===== src/rtl/sdc_bridge_pkg.sv =====
// Shared state encoding and lane-reversal helper for the Wishbone-to-Avalon
// master bridge.
package sdc_bridge_pkg;

    typedef enum logic [1:0] {
        IDLE   = 2'd0,
        CMD    = 2'd1,
        RDWAIT = 2'd2,
        ACK    = 2'd3
    } bridge_state_t;

    // Source bit index for output bit idx when the lanes of a lanes*lane_w
    // vector are reversed (lane 0 <-> lane lanes-1); bit order inside a lane is kept.
    function automatic int unsigned lane_src_bit(input int unsigned idx,
                                                 input int unsigned lanes,
                                                 input int unsigned lane_w);
        return (lanes - 1 - idx / lane_w) * lane_w + idx % lane_w;
    endfunction

endpackage


===== src/rtl/byte_lane_swap.sv =====
// Static lane reversal: pure wiring when ENABLE=1, straight through otherwise.
// LANE_W=8 swaps bytes of a data bus, LANE_W=1 reverses a byte-select vector.
module byte_lane_swap
    import sdc_bridge_pkg::*;
#(
    parameter int unsigned DATA_W = 32,
    parameter int unsigned LANE_W = 8,
    parameter bit          ENABLE = 1'b1
) (
    input  logic [DATA_W-1:0] data,
    output logic [DATA_W-1:0] swapped
);

    for (genvar i = 0; i < DATA_W; i++) begin : g_bit
        localparam int unsigned SRC = ENABLE ? lane_src_bit(unsigned'(i), DATA_W / LANE_W, LANE_W)
                                             : unsigned'(i);
        assign swapped[i] = data[SRC];
    end

endmodule


===== src/rtl/wb_avalon_master_bridge.sv =====
// Registered Wishbone classic slave to Avalon-MM master bridge with
// waitrequest/readdatavalid handling, optional lane swap and a bus timeout.
module wb_avalon_master_bridge
    import sdc_bridge_pkg::*;
#(
    parameter int unsigned DATA_W      = 32,
    parameter int unsigned ADDR_W      = 32,
    parameter bit          BYTE_SWAP   = 1'b1,
    parameter bit          USE_RDVALID = 1'b1,
    parameter int unsigned TIMEOUT_CYC = 1023
) (
    input  logic                clk_i,
    input  logic                rst_i,
    input  logic [ADDR_W-1:0]   wb_adr_i,
    input  logic [DATA_W-1:0]   wb_dat_i,
    output logic [DATA_W-1:0]   wb_dat_o,
    input  logic [DATA_W/8-1:0] wb_sel_i,
    input  logic                wb_we_i,
    input  logic                wb_cyc_i,
    input  logic                wb_stb_i,
    output logic                wb_ack_o,
    output logic                wb_err_o,
    output logic [ADDR_W-1:0]   avm_address,
    output logic [DATA_W-1:0]   avm_writedata,
    output logic [DATA_W/8-1:0] avm_byteenable,
    output logic                avm_read,
    output logic                avm_write,
    input  logic [DATA_W-1:0]   avm_readdata,
    input  logic                avm_waitrequest,
    input  logic                avm_readdatavalid
);

    localparam int unsigned SEL_W = DATA_W / 8;
    localparam int unsigned TMR_W = (TIMEOUT_CYC > 1) ? $clog2(TIMEOUT_CYC + 1) : 1;
    localparam logic [TMR_W-1:0] TMR_LAST = (TIMEOUT_CYC == 0) ? '0 : TMR_W'(TIMEOUT_CYC - 1);

    bridge_state_t state, next_state;
    logic [TMR_W-1:0] timer;
    logic we_q, aborted;
    logic [DATA_W-1:0] swapped_wdata, swapped_rdata;
    logic [SEL_W-1:0]  swapped_sel;
    logic accept, cmd_clear, capture, timeout, ack_set, err_set;
    logic waiting, expired, suppress;

    byte_lane_swap #(.DATA_W(DATA_W), .LANE_W(8), .ENABLE(BYTE_SWAP)) u_wdata_swap (
        .data(wb_dat_i), .swapped(swapped_wdata));
    byte_lane_swap #(.DATA_W(DATA_W), .LANE_W(8), .ENABLE(BYTE_SWAP)) u_rdata_swap (
        .data(avm_readdata), .swapped(swapped_rdata));
    byte_lane_swap #(.DATA_W(SEL_W), .LANE_W(1), .ENABLE(BYTE_SWAP)) u_sel_swap (
        .data(wb_sel_i), .swapped(swapped_sel));

    always_ff @(posedge clk_i) begin
        if (rst_i) state <= IDLE;
        else       state <= next_state;
    end

    always_comb begin
        // NOTE: every signal of this block gets a default first, so no path can infer a latch.
        next_state = state;
        accept     = 1'b0;
        cmd_clear  = 1'b0;
        capture    = 1'b0;
        timeout    = 1'b0;
        waiting    = (state == CMD) || (state == RDWAIT);
        expired    = (TIMEOUT_CYC != 0) && (timer >= TMR_LAST);
        suppress   = aborted || !wb_cyc_i;
        ack_set    = 1'b0;
        unique case (state)
            IDLE: begin
                if (wb_cyc_i && wb_stb_i) begin
                    accept     = 1'b1;
                    next_state = CMD;
                end
            end
            CMD: begin
                if (!avm_waitrequest) begin
                    cmd_clear = 1'b1;
                    if (we_q || !USE_RDVALID) begin
                        capture    = !we_q;
                        ack_set    = !suppress;
                        next_state = suppress ? IDLE : ACK;
                    end else begin
                        next_state = RDWAIT;
                    end
                end else if (expired) begin
                    cmd_clear  = 1'b1;
                    timeout    = 1'b1;
                    next_state = IDLE;
                end
            end
            RDWAIT: begin
                // Completion is checked before expiry so a same-cycle return wins.
                if (avm_readdatavalid) begin
                    capture    = 1'b1;
                    ack_set    = !suppress;
                    next_state = suppress ? IDLE : ACK;
                end else if (expired) begin
                    timeout    = 1'b1;
                    next_state = IDLE;
                end
            end
            ACK:     next_state = IDLE;
            default: next_state = IDLE;
        endcase
        err_set = timeout && !suppress;
    end

    always_ff @(posedge clk_i) begin
        // NOTE: non-blocking assignments only; every register updates from pre-edge values.
        if (rst_i) begin
            wb_dat_o       <= '0;
            wb_ack_o       <= 1'b0;
            wb_err_o       <= 1'b0;
            avm_address    <= '0;
            avm_writedata  <= '0;
            avm_byteenable <= '0;
            avm_read       <= 1'b0;
            avm_write      <= 1'b0;
            we_q           <= 1'b0;
            aborted        <= 1'b0;
            timer          <= '0;
        end else begin
            wb_ack_o <= ack_set;
            wb_err_o <= err_set;
            if (accept) begin
                avm_address    <= wb_adr_i;
                avm_writedata  <= swapped_wdata;
                avm_byteenable <= swapped_sel;
                avm_write      <= wb_we_i;
                avm_read       <= !wb_we_i;
                we_q           <= wb_we_i;
                aborted        <= 1'b0;
                timer          <= '0;
            end
            if (cmd_clear) begin
                avm_read  <= 1'b0;
                avm_write <= 1'b0;
            end
            // A master that drops cyc keeps the Avalon side running, but loses its ack/err.
            if (waiting) begin
                timer <= timer + TMR_W'(1);
                if (!wb_cyc_i) aborted <= 1'b1;
            end
            if (capture)      wb_dat_o <= swapped_rdata;
            else if (timeout) wb_dat_o <= '0;
        end
    end

endmodule


===== config.mk =====
export PLATFORM = ihp-sg13g2
export DESIGN_NAME = wb_avalon_master_bridge
export DESIGN_NICKNAME = d
export VERILOG_FILES = /design/src/rtl/sdc_bridge_pkg.sv /design/src/rtl/byte_lane_swap.sv /design/src/rtl/wb_avalon_master_bridge.sv
export SDC_FILE = /design/constraint.sdc
export NUM_CORES = 1
export LEC_CHECK = 0
export BUFFER_PORTS_ARGS = -buffer_cell sg13g2_buf_2
export CAP_MARGIN = 20
export CELL_PAD_IN_SITES_DETAIL_PLACEMENT = 1
export CELL_PAD_IN_SITES_GLOBAL_PLACEMENT = 2
export CORE_MARGIN = 22
export CORE_UTILIZATION = 32
export DETAILED_ROUTE_END_ITERATION = 8
export HOLD_SLACK_MARGIN = 0.05
export PLACE_DENSITY_LB_ADDON = 0.1
export SLEW_MARGIN = 30
export SYNTH_ARGS = -nofsm -noshare
export SYNTH_HDL_FRONTEND = slang
export SYNTH_HIERARCHICAL = 1
export SYNTH_SLANG_ARGS = --single-unit

===== constraint.sdc =====
create_clock -name clk_i -period 2.5 [get_ports clk_i]
set_clock_uncertainty 0.05 [all_clocks]
set_input_delay 0.125 -clock clk_i [delete_from_list [all_inputs] [get_ports clk_i]]
set_output_delay 0.125 -clock clk_i [all_outputs]
set_load 0.05 [all_outputs]

=== Word-level counts from Yosys, hierarchy flattened ===
Cells that the tools add are included.
Widths: inputs -> output; s select.

* Logic and storage cells: 60
* Output and inout bits: 104
* Register bits: 118
* Bits of input ports: 107

* Order comparisons: 1
* $add $sub $neg: 1
* Muxes and demuxes: 30
* Reduce and logical (&&, ||, !) cells: 12
* Eq/ne operators: 4

{| class="wikitable"
|+ Operators with widths
! operator !! count
|-
| $mux 32 || 2
|-
| $mux 10 || 2
|-
| $mux 1 || 16
|-
| $mux 2 || 6
|-
| $add 10x1->10 const B || 1
|-
| $ge 10x10->1 const B || 1
|-
| $pmux 2 s4 || 1
|-
| $pmux 1 s2 || 3
|-
| $eq 2x2->1 const B || 2
|-
| $logic_not 1->1 || 4
|-
| $reduce_bool 2->1 || 2
|-
| $eq 2x1->1 const B || 1
|-
| $logic_and 1x1->1 || 2
|-
| $logic_not 2->1 || 1
|-
| $logic_or 1x1->1 || 2
|-
| $ne 2x2->1 const B || 1
|-
| $reduce_or 2->1 || 1
|}

=== Longest topological paths before layout ===
Gate-level depths: netlist of the first run.

* Depth in word-level cells: 6
* Depth in mapped cells: 7

=== Cells and area by module ===
The synthesis of the first run kept the hierarchy.

{| class="wikitable"
|+ Modules (own cells, without submodules)
! module !! instances !! cells each !! area an instance (um^2)
|-
| wb_avalon_master_bridge || 1 || 529 || 9574.6
|-
| byte_lane_swap (u_rdata_swap ...) || 2 || 32 || 232.2
|-
| byte_lane_swap (u_sel_swap) || 1 || 4 || 29.0
|}

=== Least setup slack after synthesis of the first run ===
Ideal clock, no wire load.

* Path kind: register -> register
* Start point: reg timer[2]
* End point: reg wb_dat_o[10]
* Required time: 2331 ps
* Path slack: 1420 ps
* Cell stages (with the launch flop): 7
* Period minus slack after synthesis: 1080 ps
* Path buffers: 2
* Arrival: 910 ps
* Cell sequence: dfrbpq_1 buf_16 nand3_1 nor3_2 a21oi_2 buf_8 a21o_1

* Longest elaborated chain between the ends: 5
* Elaborated cells between the ends (all ways): 6
* Those cells by class: order compare (1); mux (4); reduce/logical (1)

{| class="wikitable"
|+ Ends and longest elaborated chain
! element !! RTL line !! RTL
|-
| from (decl) || wb_avalon_master_bridge.sv:38 || <nowiki>logic [TMR_W-1:0] timer;</nowiki>
|-
| from (signal assigned) || wb_avalon_master_bridge.sv:141 || <nowiki>timer <= timer + TMR_W'(1);</nowiki>
|-
| $ge 10x10->1 (*) || wb_avalon_master_bridge.sv:65 || <nowiki>expired = (TIMEOUT_CYC != 0) && (timer >= TMR_LAST);</nowiki>
|-
| $mux 1 (*) || wb_avalon_master_bridge.sv:85, wb_avalon_master_bridge.sv:97 ||
|-
| $mux 1 (on tied branches) || wb_avalon_master_bridge.sv:93, wb_avalon_master_bridge.sv:76 ||
|-
| $pmux 1 s2 (*) || wb_avalon_master_bridge.sv:68 || <nowiki>unique case (state)</nowiki>
|-
| $reduce_bool 2->1 (no source line) (*) || n/a ||
|-
| to (signal assigned) || wb_avalon_master_bridge.sv:144 || <nowiki>if (capture) wb_dat_o <= swapped_rdata;</nowiki>
|-
| to (decl) || wb_avalon_master_bridge.sv:16 || <nowiki>output logic [DATA_W-1:0] wb_dat_o,</nowiki>
|}

Every way passes the cells marked *; elsewhere a longest branch is shown, timed or not.
A chain may end at the register's enable or synchronous reset.

=== Final worst setup path of the first run ===
* Start point: reg state[1]
* End point: reg avm_writedata[29]

* Longest elaborated chain between the ends: 2

{| class="wikitable"
|+ Ends and longest elaborated chain
! element !! RTL line !! RTL
|-
| from (decl) || wb_avalon_master_bridge.sv:37 || <nowiki>bridge_state_t state, next_state;</nowiki>
|-
| from (signal assigned) || wb_avalon_master_bridge.sv:54 || <nowiki>else state <= next_state;</nowiki>
|-
| $logic_not 2->1 || wb_avalon_master_bridge.sv:68 ||
|-
| $mux 1 || wb_avalon_master_bridge.sv:68 ||
|-
| to (signal assigned) || wb_avalon_master_bridge.sv:127 || <nowiki>avm_writedata <= swapped_wdata;</nowiki>
|-
| to (decl) || wb_avalon_master_bridge.sv:24 || <nowiki>output logic [DATA_W-1:0] avm_writedata,</nowiki>
|}

No other way between the ends.

==> flow_summary.json, run 1 <==
{
  "cts.sinks": 118,
  "post-route-drc-count": 0,
  "r2r_setup_slack_ps": 960,
  "postLayoutCoreUtil": 0.504,
  "start_kind": "flop",
  "final_cell_mix": "buf_2 (210), nand2_1 (151), dfrbpq_1 (118), tiehi (118), dlygate4sd3_1 (109)",
  "ys_ff_latch": 118,
  "ios": 211,
  "drtAntennaViolNets": 0,
  "layout_commonest_cell": "buf_2",
  "detail_route.wl_per_cell_um": 25.4,
  "fin_nets": 1133,
  "end_kind": "flop",
  "nWellTaps": 0,
  "dpl.hpwl_um": 20200,
  "synth_ff_type": "dfrbpq_1",
  "antennaDiodeCount": 0,
  "hold_viol_final": 0,
  "portBuffers": 210,
  "dieWidth_um": 221,
  "die_area_sq_um": 49000,
  "p_leak_nw": 987,
  "synth_warnings": 6,
  "core_sq_um": 30800,
  "r2r-start": "state[1]$_SDFFE_PP0P_",
  "die_h_um": 221,
  "relSlewSlack": 0.872,
  "post-route-cell-area_sq_um": 15500,
  "status": "complete, but fails checks",
  "syn_avg_cell_area_sq_um": 16.9,
  "worstMarginPinSlew_ps": 322,
  "area_delta_synth_final_pct": 54.2,
  "ir_worst_vdd_uv": 7960,
  "postSynthCellCount": 597,
  "slew_violations": 0,
  "power_density_nw_per_um2": 372,
  "cp.required_ps": 2700,
  "grt_max_degree": 17,
  "holdCritPathClass": "reg -> reg",
  "start_util": 0.327,
  "rsz0062_at_grt": "no",
  "grt_pass1_wl_um": 39800,
  "violations": "fanout limit",
  "fanout_violations": 1,
  "cts_buffers": 49,
  "cts_tree": "done",
  "synthesis.area_sq_um": 10100,
  "cts-root-buf": "buf_8",
  "drv_cap": 0,
  "period_share": 0.616,
  "hp-start": "avm_address[6]$_SDFFE_PP0P_",
  "h-tree-depth": 5,
  "cp_max_fo": 7,
  "viasPerCell": 4.81,
  "first_iter_violations": 155,
  "fin_setup_tns_ps": 0,
  "setup_violations": 0,
  "postRouteWirelength_um": 26300,
  "clkTransAtPathRegs_ps": 20,
  "holdWs_ps": 246,
  "ys_seq_area_frac": 0.574,
  "critPathSlowestCell": "dlygate4sd3_1",
  "first_pass_iters": 4,
  "crit_start": "state[1]$_SDFFE_PP0P_",
  "arrival_ps": 1740,
  "cts_buffer_depth": 3,
  "placed_cell_area_sq_um": 12200,
  "drive_above_1_share": 0.256,
  "period_minus_slack_ps": 1540,
  "fp-row-count": 46,
  "yosysUniqueCellTypes": 32,
  "overflow": 0,
  "track_usage": 0.0721,
  "cts_resized": 0,
  "antenna_found_initial": 0,
  "path_class": "reg -> reg",
  "vias": 4975,
  "max_freq_mhz": 649,
  "gp_congestion": 0.579,
  "insertion_delay_ps": 360,
  "grt_pass1_vias": 5705,
  "path_cells": "nor2_2 -> and2_1 -> buf_1 -> nand2_1 -> a21oi_1 -> dlygate4sd3_1",
  "slowest_delay_ps": 380
}
==> power by group <==
part	switching, W	internal (W)
registers	0.0000238	0.00264
clock network	0.000752	0.00190
logic	0.000253	0.000205
==> registers in the layout, indices dropped and copies added, names as in the netlist <==
name            cells
aborted             1
avm_address        32
avm_byteenable      4
avm_read            1
avm_write           1
avm_writedata      32
state               2
timer              10
wb_ack_o            1
wb_dat_o           32
wb_err_o            1
we_q                1
==> stage by stage <==
| step | total power [W] | setup slack (ps) | cells |
|---|---|---|---|
| finish | 0.00578 | 960 | 1034 |
| detailed placement | 0.00303 | 1010 | 866 |
| floorplan | 0.00291 | 1420 | 714 |
| global route | 0.00597 | 821 | 1034 |
| global placement | 0.00303 | 1080 | 866 |
| CTS | 0.00582 | 945 | 1034 |
==> synth_stat cells, types with 5 or more instances <==
library cell / number / area share
nor2_1: 8 / 0.0058
a21oi_1: 84 / 0.076
o21ai_1: 9 / 0.0081
buf_1: 85 / 0.061
nand2b_1: 9 / 0.0081
buf_2: 12 / 0.011
and2_1: 35 / 0.032
a21o_1: 33 / 0.042
buf_8: 9 / 0.021
dfrbpq_1: 118 / 0.57
nand3_1: 5 / 0.0045
nand2_1: 151 / 0.11
nor3_1: 5 / 0.0045
==> critical path, delay by kind of cell, from the launching register on <==
kind / cells / cell delay [ps]
buffers and inverters: 2 / 580
AO/OA/AOI/OAI: 1 / 70
AND/OR/NAND/NOR: 3 / 480
flip-flops: 1 / 240
==> area by class of cell <==
class / count / area (sq um)
Tie cell: 118 / 856
Timing Repair Buffer: 369 / 4050
Sequential cell: 118 / 5780
Inverter: 4 / 21.8
Clock inverter: 10 / 54.4
Multi-Input combinational cell: 366 / 3260
Clock buffer: 49 / 1500
Fill cell: 2067 / 15300
==> metal layers <==
layer	up-vias	GRT usage	wire length (um)
Metal3	21	0.110	11300
Metal1	2730	-	-
Metal2	2224	0.187	14800
Metal4	0	0	146
Metal5	-	0	0
==> cells by family after synthesis <==
kind of cell,after synthesis,synth area share
buffers and inverters,112,0.101
and+or+nand+nor,230,0.184
AOI/OAI and AO/OA,131,0.132
xor gates and xnor gates,3,0.00433
DFF,118,0.574
muxes,2,0.00360
other,1,0.000721
==> what timing repair did <==
action                    4_1_cts  5_1_grt
setup buffers                   0        0
hold endpoints to repair      108        0
hold buffers                  109        0
==> path summary, 6_finish.rpt <==
kind | to | depth (start not counted)
hold reg to reg | avm_address[6]$_SDFFE_PP0P_ | 2
setup / recovery | avm_writedata[29]$_SDFFE_PP0P_ | 6
hold / removal | avm_address[6]$_SDFFE_PP0P_ | 2
setup reg to reg | avm_writedata[29]$_SDFFE_PP0P_ | 6
No activity file was read; power rests on OpenSTA's default activity.
==> run 2: changes to the inputs <==
clock period = 1.5 ns   (was 2.5 ns; I/O delays follow)
==> flow_summary.json, run 2 (same netlist as run 1, synthesis figures left out) <==
{
  "power_density_nw_per_um2": 619,
  "ir_worst_vdd_uv": 11000,
  "rsz0062_at_grt": "no",
  "max_freq_mhz": 719,
  "cts-root-buf": "buf_8",
  "slew_violations": 0,
  "grt_most_used_layer": "Metal2",
  "grt_pass1_vias": 5639,
  "antennaDiodeCount": 0,
  "viasPerCell": 4.80,
  "cp_max_fo": 8,
  "nWellTaps": 0,
  "relSlewSlack": 0.876,
  "holdWs_ps": 210,
  "fp-row-count": 46,
  "p_leak_nw": 981,
  "core_sq_um": 30800,
  "period_minus_slack_ps": 1390,
  "cts_tree": "done",
  "status": "complete, but fails checks",
  "multi_input_area_sq_um": 3260,
  "path_class": "reg -> reg",
  "cts_resized": 0,
  "drv_cap": 0,
  "grt_max_degree": 17,
  "drive_above_1_share": 0.265,
  "grt_util_metal3": 0.111,
  "hold_viol_final": 0,
  "drtAntennaViolNets": 0,
  "finalPower_w": 0.00964,
  "insertion_delay_ps": 370,
  "seq_area_sq_um": 5780,
  "die_area_sq_um": 49000,
  "grt_pass1_wl_um": 39700,
  "cts_buffer_depth": 3,
  "holdCritPathClass": "in -> reg",
  "portBuffers": 210,
  "die_h_um": 221,
  "area_delta_synth_final_pct": 54.6,
  "fin_setup_tns_ps": 0,
  "fanout_violations": 1,
  "dieWidth_um": 221,
  "grt.metal4_usage": 0,
  "fillCellCount": 2061,
  "track_usage": 0.0718,
  "cts_buffers": 49,
  "vias": 4973,
  "detail_route.wl_per_cell_um": 25.3,
  "worstMarginPinSlew_ps": 311,
  "h-tree-depth": 5,
  "overflow": 0,
  "cts.sinks": 118,
  "dpl.hpwl_um": 19900,
  "violations": "fanout limit",
  "gp_congestion": 0.568,
  "wl_metal4_um": 167,
  "post-route-drc-count": 0,
  "setup_violations": 0,
  "dr_wl_metal3_um": 11300,
  "cp.required_ps": 1700,
  "first_iter_violations": 149,
  "start_util": 0.327,
  "setup_ws_ps": 109,
  "arrival_ps": 1590,
  "postLayoutCoreUtil": 0.505,
  "end_kind": "flop",
  "final_cell_mix": "buf_2 (220), nand2_1 (151), dfrbpq_1 (118), tiehi (118), dlygate4sd3_1 (110)",
  "antenna_found_initial": 0,
  "grtUsagemetal2": 0.185,
  "start_kind": "flop",
  "clkTransAtPathRegs_ps": 20,
  "wl_metal2_um": 14800,
  "period_share": 0.927,
  "postRouteWirelength_um": 26200,
  "ios": 211,
  "dp_slack_ps": 180,
  "layout_commonest_cell": "buf_2",
  "first_pass_iters": 4,
  "reg_top3": "avm_address (32), avm_writedata (32), wb_dat_o (32)",
  "fin_nets": 1135
}
-- run 2: cell types whose count changed in the layout (fill, tap and decap cells not counted) --
| cell | previous run | this run |
|---|---|---|
| buf_2 | 210 | 220 |
| buf_1 | 50 | 41 |
| dlygate4sd3_1 | 109 | 110 |
-- run 2: path summary, 6_finish.rpt --
| path | cells after the start | slack [ps] | startpoint | endpoint |
|---|---|---|---|---|
| max | 6 | 110 | timer[2]$_SDFFE_PP0P_ | state[0]$_SDFFE_PP0P_ |
| min | 4 | 210 | wb_dat_i[3] | avm_writedata[27]$_SDFFE_PP0P_ |
| max reg2reg | 6 | 110 | timer[2]$_SDFFE_PP0P_ | state[0]$_SDFFE_PP0P_ |
| min reg2reg | 2 | 240 | avm_writedata[27]$_SDFFE_PP0P_ | avm_writedata[27]$_SDFFE_PP0P_ |
-- run 2: metal layers --
metal / vias to the layer above / part of all wire
Metal2: 2213 / 0.56
Metal3: 26 / 0.43
Metal1: 2734 / -
Metal5: - / 0
Metal4: 0 / 0.0064
-- run 2: cell type report --
class / instances / area share
clock buffer: 49 / 0.0966
clock inverter: 10 / 0.00350
inverter: 4 / 0.00140
multi-input combinational: 366 / 0.209
sequential: 118 / 0.371
tie: 118 / 0.0550
timing repair buffer: 371 / 0.263
-- run 2: critical path: stages (launching register included) --
cell           delay [ps]
dfrbpq_1              250
nand3_1               120
buf_1                 120
or3_2                 230
nand3b_1               60
a21oi_1                60
dlygate4sd3_1         380
-- run 2: what timing repair did --
action                                 4_1_cts  5_1_grt
endpoints found under the hold margin      112        0
setup buffers                                0        1
setup endpoints to repair                    0        1
hold buffers                               110        0
-- run 2: through the flow --
step / cell area (sq um) / cells
after floorplan: 10900 / 714
after global routing: 15600 / 1036
after global placement: 12200 / 866
after detailed placement: 12200 / 866
final: 15600 / 1036
after CTS: 15600 / 1035
-- run 2: where the power goes --
group | internal, W | switching, W | total (W)
logic | 0.000348 | 0.000423 | 0.000771
registers | 0.00440 | 0.0000396 | 0.00444
clock network | 0.00317 | 0.00126 | 0.00443
